File: src/rtl/keypad_scan_debounce.sv
// 4x4 keypad front end: drives columns, synchronises rows, debounces press and
// release, and emits a one-cycle strobe with a stable keycode per accepted key.
`timescale 1ns/1ps
module keypad_scan_debounce #(
  parameter int SETTLE_CYCLES   = 64,
  parameter int DEBOUNCE_CYCLES = 250000,
  parameter int CNT_W           = 18
) (
  input  logic       clock,
  input  logic       reset_n,
  input  logic [3:0] row,
  output logic [3:0] col,
  output logic [3:0] keycode,
  output logic       keystrobe,
  output logic       keyheld
);

  typedef enum logic [1:0] {SCAN, DEBOUNCE, HELD} state_t;

  localparam logic [CNT_W-1:0] SETTLE_LAST = CNT_W'(SETTLE_CYCLES - 1);
  localparam logic [CNT_W-1:0] DEB_LAST    = CNT_W'(DEBOUNCE_CYCLES - 1);
  localparam logic [CNT_W-1:0] CNT_ONE     = CNT_W'(1);

  function automatic logic one_low(input logic [3:0] r);
    logic [3:0] a;
    a = ~r;
    return (a != 4'h0) && ((a & (a - 4'd1)) == 4'h0);
  endfunction

  function automatic logic [1:0] low_index(input logic [3:0] r);
    case (r)
      4'b1101: return 2'd1;
      4'b1011: return 2'd2;
      4'b0111: return 2'd3;
      default: return 2'd0;
    endcase
  endfunction

  logic [3:0]       row_p0, row_s;
  state_t           state_q, state_d;
  logic [CNT_W-1:0] cnt_q, cnt_d;
  logic [1:0]       ci_q, ci_d, cand_q, cand_d;
  logic [3:0]       keycode_d, cand_pat;
  logic             keystrobe_d, keyheld_d;

  // Row synchronizer; rows idle high through the pull-ups
  always_ff @(posedge clock or negedge reset_n) begin
    if (!reset_n) begin
      row_p0 <= 4'hF;
      row_s  <= 4'hF;
    end else begin
      row_p0 <= row;
      row_s  <= row_p0;
    end
  end

  assign col      = ~(4'b0001 << ci_q);
  assign cand_pat = ~(4'b0001 << cand_q);

  always_ff @(posedge clock or negedge reset_n) begin
    if (!reset_n) begin
      state_q   <= SCAN;
      cnt_q     <= '0;
      ci_q      <= 2'd0;
      cand_q    <= 2'd0;
      keycode   <= 4'h0;
      keystrobe <= 1'b0;
      keyheld   <= 1'b0;
    end else begin
      state_q   <= state_d;
      cnt_q     <= cnt_d;
      ci_q      <= ci_d;
      cand_q    <= cand_d;
      keycode   <= keycode_d;
      keystrobe <= keystrobe_d;
      keyheld   <= keyheld_d;
    end
  end

  always_comb begin
    state_d     = state_q;
    cnt_d       = cnt_q + CNT_ONE;
    ci_d        = ci_q;
    cand_d      = cand_q;
    keycode_d   = keycode;
    keystrobe_d = 1'b0;
    keyheld_d   = keyheld;
    case (state_q)
      SCAN: begin
        if (cnt_q == SETTLE_LAST) begin
          cnt_d = '0;
          if (one_low(row_s)) begin
            cand_d  = low_index(row_s);
            state_d = DEBOUNCE;
          end else begin
            // No key or a multi-key chord: move on to the next column
            ci_d = ci_q + 2'd1;
          end
        end
      end
      DEBOUNCE: begin
        if (row_s != cand_pat) begin
          state_d = SCAN;
          cnt_d   = '0;
        end else if (cnt_q == DEB_LAST) begin
          keycode_d   = {cand_q, ci_q};
          keystrobe_d = 1'b1;
          keyheld_d   = 1'b1;
          state_d     = HELD;
          cnt_d       = '0;
        end
      end
      HELD: begin
        // Column stays frozen; only an unbroken all-high run counts as release
        if (row_s != 4'hF) begin
          cnt_d = '0;
        end else if (cnt_q == DEB_LAST) begin
          keyheld_d = 1'b0;
          ci_d      = ci_q + 2'd1;
          state_d   = SCAN;
          cnt_d     = '0;
        end
      end
      default: begin
        state_d = SCAN;
        cnt_d   = '0;
      end
    endcase
  end

endmodule

File: config.mk
export PLATFORM = asap7
export DESIGN_NAME = keypad_scan_debounce
export DESIGN_NICKNAME = d
export VERILOG_FILES = /design/src/rtl/keypad_scan_debounce.sv
export SDC_FILE = /design/constraint.sdc
export NUM_CORES = 1
export LEC_CHECK = 0
export BUFFER_PORTS_ARGS = -buffer_cell BUFx4_ASAP7_75t_R
export CELL_PAD_IN_SITES_DETAIL_PLACEMENT = 1
export CELL_PAD_IN_SITES_GLOBAL_PLACEMENT = 2
export CORE_MARGIN = 1
export CORE_UTILIZATION = 41
export CORNER = BC
export DETAILED_ROUTE_END_ITERATION = 8
export GPL_ROUTABILITY_DRIVEN = 0
export PLACE_DENSITY_LB_ADDON = 0.05
export SKIP_CTS_REPAIR_TIMING = 1
export SLEW_MARGIN = 20
export SYNTH_ARGS = -nofsm -noshare
export SYNTH_HDL_FRONTEND = slang
export SYNTH_SLANG_ARGS = --single-unit
File: constraint.sdc
# times in ps, capacitances in fF
create_clock -name clock -period 280 [get_ports clock]
set_input_delay 56 -clock clock [delete_from_list [all_inputs] [get_ports clock]]
set_output_delay 56 -clock clock [all_outputs]
set_load 3 [all_outputs]
==> summary.md, run 1 <==
| Metric | Value |
|---|---|
| Routed Antenna Nets | 0 |
| CTS tree | done |
| Wire per inst | around 1.6 µm |
| FF+latch count, synth | 38 |
| Global-route wire length before repair | around 820 µm |
| Post-DP HPWL | 363 µm |
| Vias per inst | about 5.8 |
| Slew HR | 0.760 |
| Routed wl M3 | 251 µm |
| Reg power frac | 0.451 |
| Status | finished clean |
| Worst EP arrival | around 280 ps |
| Psw | slightly below 0.00009 W |
| Die height | 10.4 µm |
| Antenna diodes | 0 |
| Final period util | 0.886 |
| Crit path top cell by count | OA211x2 |
| Initial Util | 0.429 |
| H-tree levels | 2 |
| Final setup violation count | 0 |
| FF+latch area | 14.4 µm² |
| Tot Pwr | 0.000288 W |
| Full die area | around 110 µm² |
| Clock Sinks | 38 |
| Overall Global Routing Usage | 0.0580 |
| Crit start category | flip-flop |
| CP max FO | 18 |
| Area Overhead vs Synth | 18.2% |
| Worst vdd ir | between 2 and 2.5 mV |
| Path type of the worst min-delay path | primary input to flip-flop |
| Fin Setup TNS | 0 ps |
| Min Tclk post-route | 248 ps |
| Final Hold Viols | 0 |
| Share of Yosys cell area claimed by the top area cell type | 0.498 |
| Post-synthesis cell type count | 28 |
| RSZ-0062 raised after global routing | false |
| 1st-iter DRT viols | 11 |
| Inserted Clock Buffers | 5 |
| Total Wirelength | between 400 and 500 µm |
| Multi-input logic area | between 10 and 15 µm² |
| M2 Wirelength | between 200 and 250 µm |
| Root buffer cell | BUFx2 |
| Port-buffer cells | 15 |
| Synthesized area per cell | between 0.1 and 0.15 µm² |
| Top cells by area, synth | DFFASRHQNx1 (50%), NAND2x1 (5.1%), AND3x1 (4.2%) |
| Fmax | 4030 MHz |
| Pre-antenna DRT Iters | 4 |
| # nets final | ~260 |
| CP max stage delay | just over 60 ps |
| Max-Cap Viols | 0 |
| CTS clk-pin slew, worst paths | between 20 and 30 ps |
| Req. time, crit path | approximately 320 ps |
| WL M4 | about 23 µm |
| Number of remaining DRC errors | 0 |
| Worst path bufs/invs | 1 |
| Clock Power Share | 0.480 |
| CTS max path bufs | 2 |
| Slowest CP cell | DFFASRHQNx1 |
| Layout Skew | 3.23 ps |
| Pleak | 18.0 nW |
| Yosys warnings | 1 |
| Setup CP Type | flip-flop to flip-flop |
| Die Span X | between 10 and 15 µm |
| Register area share after synthesis | 0.498 |
| Num ports | 16 |
| Vias post-DR | about 1800 |
| Rows | 30 |
| Fin Hold WS | around 17 ps |
| Worst Tran Pin Value | ~77 ps |
| Number of global-route vias before repair | about 1800 |
| Sw Ratio | 0.302 |
| Gr ovfl total | 0 |
| Yosys top cell by area | DFFASRHQNx1 |
| Critical-path cell list | OR4x1 -> OA21x2 -> OA211x2 -> AO21x1 -> AO32x1 -> BUFx6f -> OA211x2 |
| Ys flop type | DFFASRHQNx1 |
| Cells after synthesis | approximately 190 |
| CP endpoint kind | flip-flop |
| Largest net degree at the start of global routing | 39 |
| Fill cells | ~460 |
| Pint | between 0.0002 and 0.00025 W |
| Crit path max-delay family | compound AO/OA/AOI/OAI gates |
| Core area | roughly 67 µm² |
| Clock latency on the worst-skew pair | ~40 ps |
| Share of layout cells above drive strength 1 | 0.260 |
| Slew Viols, Final | 0 |
| Post-synth ARST share | 1.00 |
| Pwr Density | 8430 mW/mm² |
| Gate power share | 0.070 |
| Synthesized area | between 20 and 30 µm² |
[power by group through the flow]
| stage | combinational [W] | clock (W) | sequential (W) |
|---|---|---|---|
| after floorplan | 0.0000130 | 0 | 0.000134 |
| after global placement | 0.0000198 | 0 | 0.000134 |
| after detailed placement | 0.0000200 | 0 | 0.000134 |
| after CTS | 0.0000200 | 0.000140 | 0.000130 |
| after global routing | 0.0000215 | 0.000144 | 0.000130 |
| final | 0.0000201 | 0.000138 | 0.000130 |
[registers in the layout, summed over array words and instances (netlist names)]
signal	flops
ci_q	2
keyheld	1
row_p0	4
keystrobe	1
keycode	4
cand_q	2
cnt_q	18
row_s	4
state_q	2
[cell usage in the layout, fill, tap and decap left out]
cell type,synthesis,layout
BUFx8,0,1
OR4x1,6,6
AND2x2,6,6
DFFASRHQNx1,38,38
AOI21x1,1,1
BUFx2,3,5
BUFx12,0,1
OR5x1,1,1
AND2x4,5,5
AOI211x1,1,1
BUFx3,0,3
AND4x1,8,8
AO32x1,1,1
XNOR2x2,4,4
OAI21x1,6,6
XOR2x2,4,4
AND3x1,14,14
NAND2x1,17,17
AO22x1,1,1
BUFx4,0,15
NOR3x1,1,1
AO21x1,8,8
TIEHIx1,1,38
AND5x1,1,1
INVx1,25,25
OA211x2,3,3
OR2x2,9,9
BUFx6f,3,1
OR3x1,11,11
INVx4,0,1
NOR2x1,7,7
OA21x2,7,7
[cell usage after synthesis (3+ instances only)]
cell type / n
OR2x2: 9
OAI21x1: 6
AND3x1: 14
OA21x2: 7
OR3x1: 11
OR4x1: 6
BUFx2: 3
BUFx6f: 3
DFFASRHQNx1: 38
NAND2x1: 17
NOR2x1: 7
XNOR2x2: 4
XOR2x2: 4
INVx1: 25
AND2x4: 5
AND4x1: 8
OA211x2: 3
AO21x1: 8
AND2x2: 6
[final cells by class]
type | count | share of cell area
timing repair buffer | 19 | 0.0568
sequential | 38 | 0.422
tap | 60 | 0.0512
tie | 38 | 0.0487
clock buffer | 7 | 0.0226
inverter | 25 | 0.0320
multi-input combinational | 122 | 0.364
clock inverter | 1 | 0.00256
[metal layers]
layer | vias up | part of all wire | GRT usage
M1 | 714 | - | -
M2 | 1032 | 0.42 | 0.130
M3 | 52 | 0.52 | 0.118
M4 | 11 | 0.047 | 0.0192
M5 | 0 | 0.016 | 0.0154
M6 | 0 | 0 | 0
M7 | - | 0 | 0
[metrics by stage]
stage               instance area (µm²)  cells  utilization  setup WS, ps
CTS                                34.1    310        0.507          32.3
detailed placement                 33.3    302        0.494          36.8
finish                             34.1    310        0.507          32.0
floorplan                          30.5    230            -          30.9
global placement                   33.3    302        0.494          40.4
global route                       34.1    310        0.507          25.3
[cell families (layout without fill, tap and decap cells)]
kind of cell / Yosys count / in the layout / synth area share
AO/OA/AOI/OAI: 28 / 28 / 0.104
XOR/XNOR: 8 / 8 / 0.0444
flip-flops: 38 / 38 / 0.498
buffers and inverters: 32 / 52 / 0.0696
other: 1 / 38 / 0.00151
AND/OR/NAND/NOR: 86 / 86 / 0.282
[worst register-to-register path, delay by kind of cell, from the launching register on]
kind | cells | stage delay [ps]
buffers and inverters | 1 | 20
and+or+nand+nor | 1 | 37
AOI/OAI and AO/OA | 5 | 126
DFF | 1 | 62
[path summary, 6_finish.rpt]
| kind | depth (start not counted) | start | end | slack (ps) |
|---|---|---|---|---|
| setup reg to reg | 7 | row_s[3]$_DFF_PN1_ | cnt_q[7]$_DFF_PN0_ | 32 |
| hold reg to reg | 1 | row_p0[3]$_DFF_PN1_ | row_s[3]$_DFF_PN1_ | 32 |
| min in group asynchronous | 1 | reset_n | cand_q[0]$_DFFE_PN0P_ | 27 |
| max in group asynchronous | 1 | reset_n | row_p0[0]$_DFF_PN1_ | 216 |
| hold / removal | 1 | row[3] | row_p0[3]$_DFF_PN1_ | 17 |
| setup / recovery | 7 | row_s[3]$_DFF_PN1_ | cnt_q[7]$_DFF_PN0_ | 32 |
Power figures use the tool's default switching activity.
==> run 2: changes to the inputs <==
==> constraint.sdc (replaced) <==
# times in ps, capacitances in fF
create_clock -name clock -period 280 [get_ports clock]
set_input_delay 28 -clock clock [delete_from_list [all_inputs] [get_ports clock]]
set_output_delay 28 -clock clock [all_outputs]
set_load 3 [all_outputs]
==> run 2 against run 1 <==
  * Design area rose by 1.9%
  * Cell count is 2.9% higher
  * Highest routed layer unchanged
  * Clock power about the same
  * Flip-flop and latch count is the same
  * Critical path type unchanged
  * Wire length is 2.1% higher
  * Total power grew 0.95%
  * Maximum frequency rose by 0.10%
  * Critical endpoint unchanged
  * Worst setup slack gained 0.25 ps
==> summary.md, run 2 (synthesis gave the netlist of run 1 again) <==
| Metric | Value |
|---|---|
| Vias post-DR | 1869 (was 1809) |
| Root buffer cell | BUFx2 (unchanged) |
| 1st-iter DRT viols | 17 (was 11) |
| CTS tree | done (unchanged) |
| Final Hold Viols | 0 (unchanged) |
| Final setup violation count | 0 (unchanged) |
| Worst EP arrival | 284 ps (about the same) |
| Routed Antenna Nets | 0 (unchanged) |
| Clock Sinks | 38 (unchanged) |
| Antenna diodes | 0 (unchanged) |
| Fmax | 4040 MHz (was 4030 MHz) |
| Fin Setup TNS | 0 ps (unchanged) |
| Port-buffer cells | 15 (unchanged) |
| Setup slack, reg-to-reg | 32 ps (about the same) |
| Clock latency on the worst-skew pair | 39 ps (about the same) |
| CTS clk-pin slew, worst paths | 27 ps (about the same) |
| H-tree levels | 2 (unchanged) |
| Tot Pwr | 0.000291 W (was 0.000288 W) |
| Slew Viols, Final | 0 (unchanged) |
| Full die area | 108 µm² (unchanged) |
| Min Tclk post-route | 248 ps (about the same) |
| Rows | 30 (unchanged) |
| Die height | 10.4 µm (unchanged) |
| Share of layout cells above drive strength 1 | 0.286 (was 0.260) |
| Path type of the worst min-delay path | primary input to asynchronous set/reset pin (was primary input to flip-flop) |
| Layout Skew | 3.46 ps (was 3.23 ps) |
| Area Overhead vs Synth | 20.4% (was 18.2%) |
| Num ports | 16 (unchanged) |
| Overall Global Routing Usage | 0.0580 (unchanged) |
| Core area | 67.4 µm² (unchanged) |
| Initial Util | 0.429 (unchanged) |
| Status | finished clean (unchanged) |
| Crit start category | flip-flop (unchanged) |
| Max FFs per register | 18 (unchanged) |
| Post-DP HPWL | 363 µm (unchanged) |
| Req. time, crit path | 316 ps (about the same) |
| Fill cells | 467 (was 459) |
| CTS max path bufs | 2 (unchanged) |
| Max-Cap Viols | 0 (unchanged) |
| Commonest non-fill, non-tap cells in the layout | DFFASRHQNx1 (38), TIEHIx1 (38), INVx1 (25), NAND2x1 (17), BUFx4 (15) (unchanged) |
| RSZ-0062 raised after global routing | false (unchanged) |
| # nets final | 264 (was 255) |
| Number of global-route vias before repair | 1816 (unchanged) |
| CP endpoint kind | flip-flop (unchanged) |
| Wire per inst | 1.55 µm (was 1.57 µm) |
| Worst Tran Pin Value | 76.9 ps (was 76.7 ps) |
| Total Wirelength | 496 µm (was 486 µm) |
| Pleak | 18.4 nW (was 18.0 nW) |
| Pre-antenna DRT Iters | 2 (was 4) |
| Die Span X | 10.4 µm (unchanged) |
| Worst vdd ir | 2.52 mV (was 2.50 mV) |
| Slew HR | 0.760 (about the same) |
| Inserted Clock Buffers | 5 (unchanged) |
| Pwr Density | 8350 mW/mm² (was 8430 mW/mm²) |
| Gr ovfl total | 0 (unchanged) |
| Largest net degree at the start of global routing | 39 (unchanged) |
| Number of remaining DRC errors | 0 (unchanged) |
| Setup CP Type | flip-flop to flip-flop (unchanged) |
| Final period util | 0.885 (was 0.886) |
| Vias per inst | 5.86 (was 5.84) |
| Largest Register | cnt_q (unchanged) |
| Global-route wire length before repair | 823 µm (unchanged) |
| CP max FO | 18 (unchanged) |
-- run 2: cell count changes in the layout (fill, tap and decap cells not counted), sizes merged --
cell	delta
BUF	+9
-- run 2: where the power goes --
group	switching, W	total, W	internal [W]
sequential	0.00000223	0.000130	0.000128
clock	0.0000713	0.000138	0.0000667
combinational	0.0000141	0.0000228	0.00000874
-- run 2: metal layers --
layer	track usage	up-vias	wire [µm]
M1	-	732	-
M2	0.130	1062	207
M3	0.118	64	256
M4	0.0192	11	24
M5	0.0154	0	7
M6	0	0	0
M7	0	-	0
-- run 2: final timing paths --
path | startpoint | end | cells after the start
worst max-delay path | row_s[3]$_DFF_PN1_ | cnt_q[7]$_DFF_PN0_ | 7
min in group clock | row[3] | row_p0[3]$_DFF_PN1_ | 3
worst max register to register | row_s[3]$_DFF_PN1_ | cnt_q[7]$_DFF_PN0_ | 7
worst min-delay path | reset_n | cand_q[0]$_DFFE_PN0P_ | 2
max in group asynchronous | reset_n | row_p0[0]$_DFF_PN1_ | 2
worst min register to register | row_p0[3]$_DFF_PN1_ | row_s[3]$_DFF_PN1_ | 1
-- run 2: layout make-up --
type / count / area (µm²) / share of cell area
Tie cell: 38 / 1.66 / 0.0478
Tap cell: 60 / 1.75 / 0.0503
Timing Repair Buffer: 28 / 2.60 / 0.0746
Multi-Input combinational cell: 122 / 12.4 / 0.357
Clock inverter: 1 / 0.0875 / 0.00251
Clock buffer: 7 / 0.773 / 0.0222
Inverter: 25 / 1.09 / 0.0314
Sequential cell: 38 / 14.4 / 0.414
-- run 2: through the flow --
step                      utilization  instances  worst slack (ps)  instance area, µm²  hold WS (ps)
final                           0.517        319              32.3                34.8          10.3
after global placement          0.494        302              40.4                33.3          31.2
after CTS                       0.507        310              32.3                34.1         -11.7
after global routing            0.517        319              25.3                34.8          9.79
after detailed placement        0.494        302              36.8                33.3          31.8
after floorplan                     -        230              30.9                30.5          2.21
-- run 2: critical path: stages (launching register included) --
cell,delay [ps]
DFFASRHQNx1,62
OR4x1,37
OA21x2,16
OA211x2,35
AO21x1,18
AO32x1,23
BUFx6f,20
OA211x2,30
==> run 3: changes to the inputs <==
--- a/config.mk
+++ b/config.mk
@@ -13,7 +13,9 @@
 export CORNER = BC
 export DETAILED_ROUTE_END_ITERATION = 8
 export GPL_ROUTABILITY_DRIVEN = 0
+export GPL_TIMING_DRIVEN = 0
 export PLACE_DENSITY_LB_ADDON = 0.05
+export SETUP_SLACK_MARGIN = 40.0
 export SKIP_CTS_REPAIR_TIMING = 1
 export SLEW_MARGIN = 20
 export SYNTH_ARGS = -nofsm -noshare
==> run 3 against run 2 <==
  * Total power down 6.2%
  * Design area rose by 8.2%
  * Non-clock buffer count up 30
  * Sequential power is essentially flat
  * Core utilization rose by 4.2 points
  * Worst setup slack better by 6.2 ps
  * Maximum frequency is 2.5% higher
  * Largest power group is now sequential cells
  * Highest routed layer unchanged
==> summary.md, run 3 (synthesis gave the netlist of run 1 again) <==
| Metric | Value |
|---|---|
| Clock latency on the worst-skew pair | 40 ps (was 39 ps) |
| Die Span X | 10.4 µm (unchanged) |
| WL M4 | 24 µm (unchanged) |
| Setup slack after layout | 38.4 ps (was 32.3 ps) |
| Overall Global Routing Usage | 0.0563 (was 0.0580) |
| Commonest non-fill, non-tap cells in the layout | DFFASRHQNx1 (38), TIEHIx1 (38), BUFx3 (26), INVx1 (25), NAND2x1 (17) (was DFFASRHQNx1 (38), TIEHIx1 (38), INVx1 (25), NAND2x1 (17), BUFx4 (15)) |
| CTS clk-pin slew, worst paths | 27 ps (about the same) |
| Max-Cap Viols | 0 (unchanged) |
| Fin Setup TNS | 0 ps (unchanged) |
| Initial Util | 0.429 (unchanged) |
| Max Used Layer | M5 (unchanged) |
| Worst EP arrival | 269 ps (was 284 ps) |
| Largest net degree at the start of global routing | 39 (unchanged) |
| RSZ-0062 raised after global routing | true (was false) |
| Final setup violation count | 0 (unchanged) |
| Crit start category | flip-flop (unchanged) |
| M2 Wirelength | 212 µm (was 207 µm) |
| Area Overhead vs Synth | 30.3% (was 20.4%) |
| Fin util | 0.559 (was 0.517) |
| Slew Viols, Final | 0 (unchanged) |
| CTS tree | done (unchanged) |
| Critical-path cell list | OR5x1 -> BUFx6f -> OR3x2 -> OR4x1 -> OR3x1 -> XOR2x2 -> AND2x4 (was OR4x1 -> OA21x2 -> OA211x2 -> AO21x1 -> AO32x1 -> BUFx6f -> OA211x2) |
| Layout Skew | 4.15 ps (was 3.46 ps) |
| Min Tclk post-route | 242 ps (was 248 ps) |
| H-tree levels | 2 (unchanged) |
| Vias per inst | 5.59 (was 5.86) |
| Num ports | 16 (unchanged) |
| Slowest CP cell | DFFASRHQNx1 (unchanged) |
| Final period util | 0.863 (was 0.885) |
| Largest Register | cnt_q (unchanged) |
| Req. time, crit path | 307 ps (was 316 ps) |
| Path type of the worst min-delay path | primary input to asynchronous set/reset pin (unchanged) |
| Final Hold Viols | 0 (unchanged) |
| Routed Antenna Nets | 0 (unchanged) |
| Antenna diodes | 0 (unchanged) |
| CP max FO | 6 (was 18) |
| Pwr Density | 7240 mW/mm² (was 8350 mW/mm²) |
| Clock Sinks | 38 (unchanged) |
| Number of global-route vias before repair | 1758 (was 1816) |
| Core area | 67.4 µm² (unchanged) |
| Fill cells | 481 (was 467) |
| Share of layout cells above drive strength 1 | 0.363 (was 0.286) |
| DP Worst Slack | 27.0 ps (was 36.8 ps) |
| Slew HR | 0.768 (was 0.760) |
| Gr ovfl total | 0 (unchanged) |
| Die height | 10.4 µm (unchanged) |
| Full die area | 108 µm² (unchanged) |
| Total Wirelength | 496 µm (unchanged) |
| Port-buffer cells | 15 (unchanged) |
| Max FFs per register | 18 (unchanged) |
| # nets final | 294 (was 264) |
| Status | finished clean (unchanged) |
| Post-DP HPWL | 337 µm (was 363 µm) |
| Routed wl M3 | 247 µm (was 256 µm) |
| Inserted Clock Buffers | 5 (unchanged) |
| Pleak | 22.7 nW (was 18.4 nW) |
| Worst vdd ir | 1.81 mV (was 2.52 mV) |
| Multi-input logic area | 12.5 µm² (was 12.4 µm²) |
| Root buffer cell | BUFx2 (unchanged) |
| CP endpoint kind | flip-flop (unchanged) |
| Crit path max-delay family | simple AND/OR/NAND/NOR gates (was compound AO/OA/AOI/OAI gates) |
| CTS max path bufs | 2 (unchanged) |
| Placed Cells | 305 (was 302) |
| Fin Hold WS | 8.82 ps (was 10.3 ps) |
| Rows | 30 (unchanged) |
| Worst Tran Pin Value | 74.3 ps (was 76.9 ps) |
| Vias post-DR | 1951 (was 1869) |
| Final cell count without fillers | 349 (was 319) |
| Global-route wire length before repair | 792 µm (was 823 µm) |
| Fmax | 4140 MHz (was 4040 MHz) |
| CP max stage delay | 53 ps (was 62 ps) |
| Worst path bufs/invs | 1 (unchanged) |
| Wire per inst | 1.42 µm (was 1.55 µm) |
| Setup CP Type | flip-flop to flip-flop (unchanged) |
| FF+latch area | 14.4 µm² (unchanged) |
| Number of remaining DRC errors | 0 (unchanged) |
| 1st-iter DRT viols | 42 (was 17) |
| Pre-antenna DRT Iters | 3 (was 2) |
-- run 3: cell types whose count changed in the layout (fill, tap and decap cells not counted), sizes merged --
cell / change
BUF: +29
INV: +1
-- run 3: final timing paths --
| check | from | end | slack, ps | cells past startpoint |
|---|---|---|---|---|
| worst min-delay path | reset_n | cand_q[0]$_DFFE_PN0P_ | 9 | 2 |
| worst max register to register | cnt_q[0]$_DFF_PN0_ | cnt_q[17]$_DFF_PN0_ | 38 | 7 |
| worst max-delay path | cnt_q[0]$_DFF_PN0_ | cnt_q[17]$_DFF_PN0_ | 38 | 7 |
| max in group asynchronous | reset_n | row_p0[1]$_DFF_PN1_ | 233 | 2 |
| worst min register to register | row_p0[1]$_DFF_PN1_ | row_s[1]$_DFF_PN1_ | 32 | 1 |
| min in group clock | row[0] | row_p0[0]$_DFF_PN1_ | 13 | 3 |
-- run 3: cell type report --
type                    count  area share
inverters                  25      0.0290
plain buffers               7      0.0263
clock buffers               6      0.0143
clock inverters             2     0.00387
repair buffers             51       0.122
well taps                  60      0.0465
flip-flops and latches     38       0.383
multi-input cells         122       0.331
tie cells                  38      0.0442
-- run 3: metal layers --
layer  global-route usage  vias up
M1                      -      792
M4                 0.0185       13
M7                      0        -
M2                  0.136     1078
M6                      0        0
M3                  0.105       68
M5                 0.0177        0
-- run 3: power breakdown --
part / leakage, nW / internal [W] / switching, W
sequential: 4.04 / 0.000128 / 0.00000164
clock: 0.468 / 0.0000443 / 0.0000714
combinational: 18.2 / 0.0000122 / 0.0000155
total: 22.7 / 0.000184 / 0.0000886
-- run 3: through the flow --
| step | area, µm² | total power (W) |
|---|---|---|
| after floorplan | 30.5 | 0.000147 |
| after global placement | 33.8 | 0.000154 |
| after detailed placement | 33.8 | 0.000154 |
| after CTS | 34.5 | 0.000269 |
| after global routing | 37.6 | 0.000284 |
| final | 37.6 | 0.000273 |
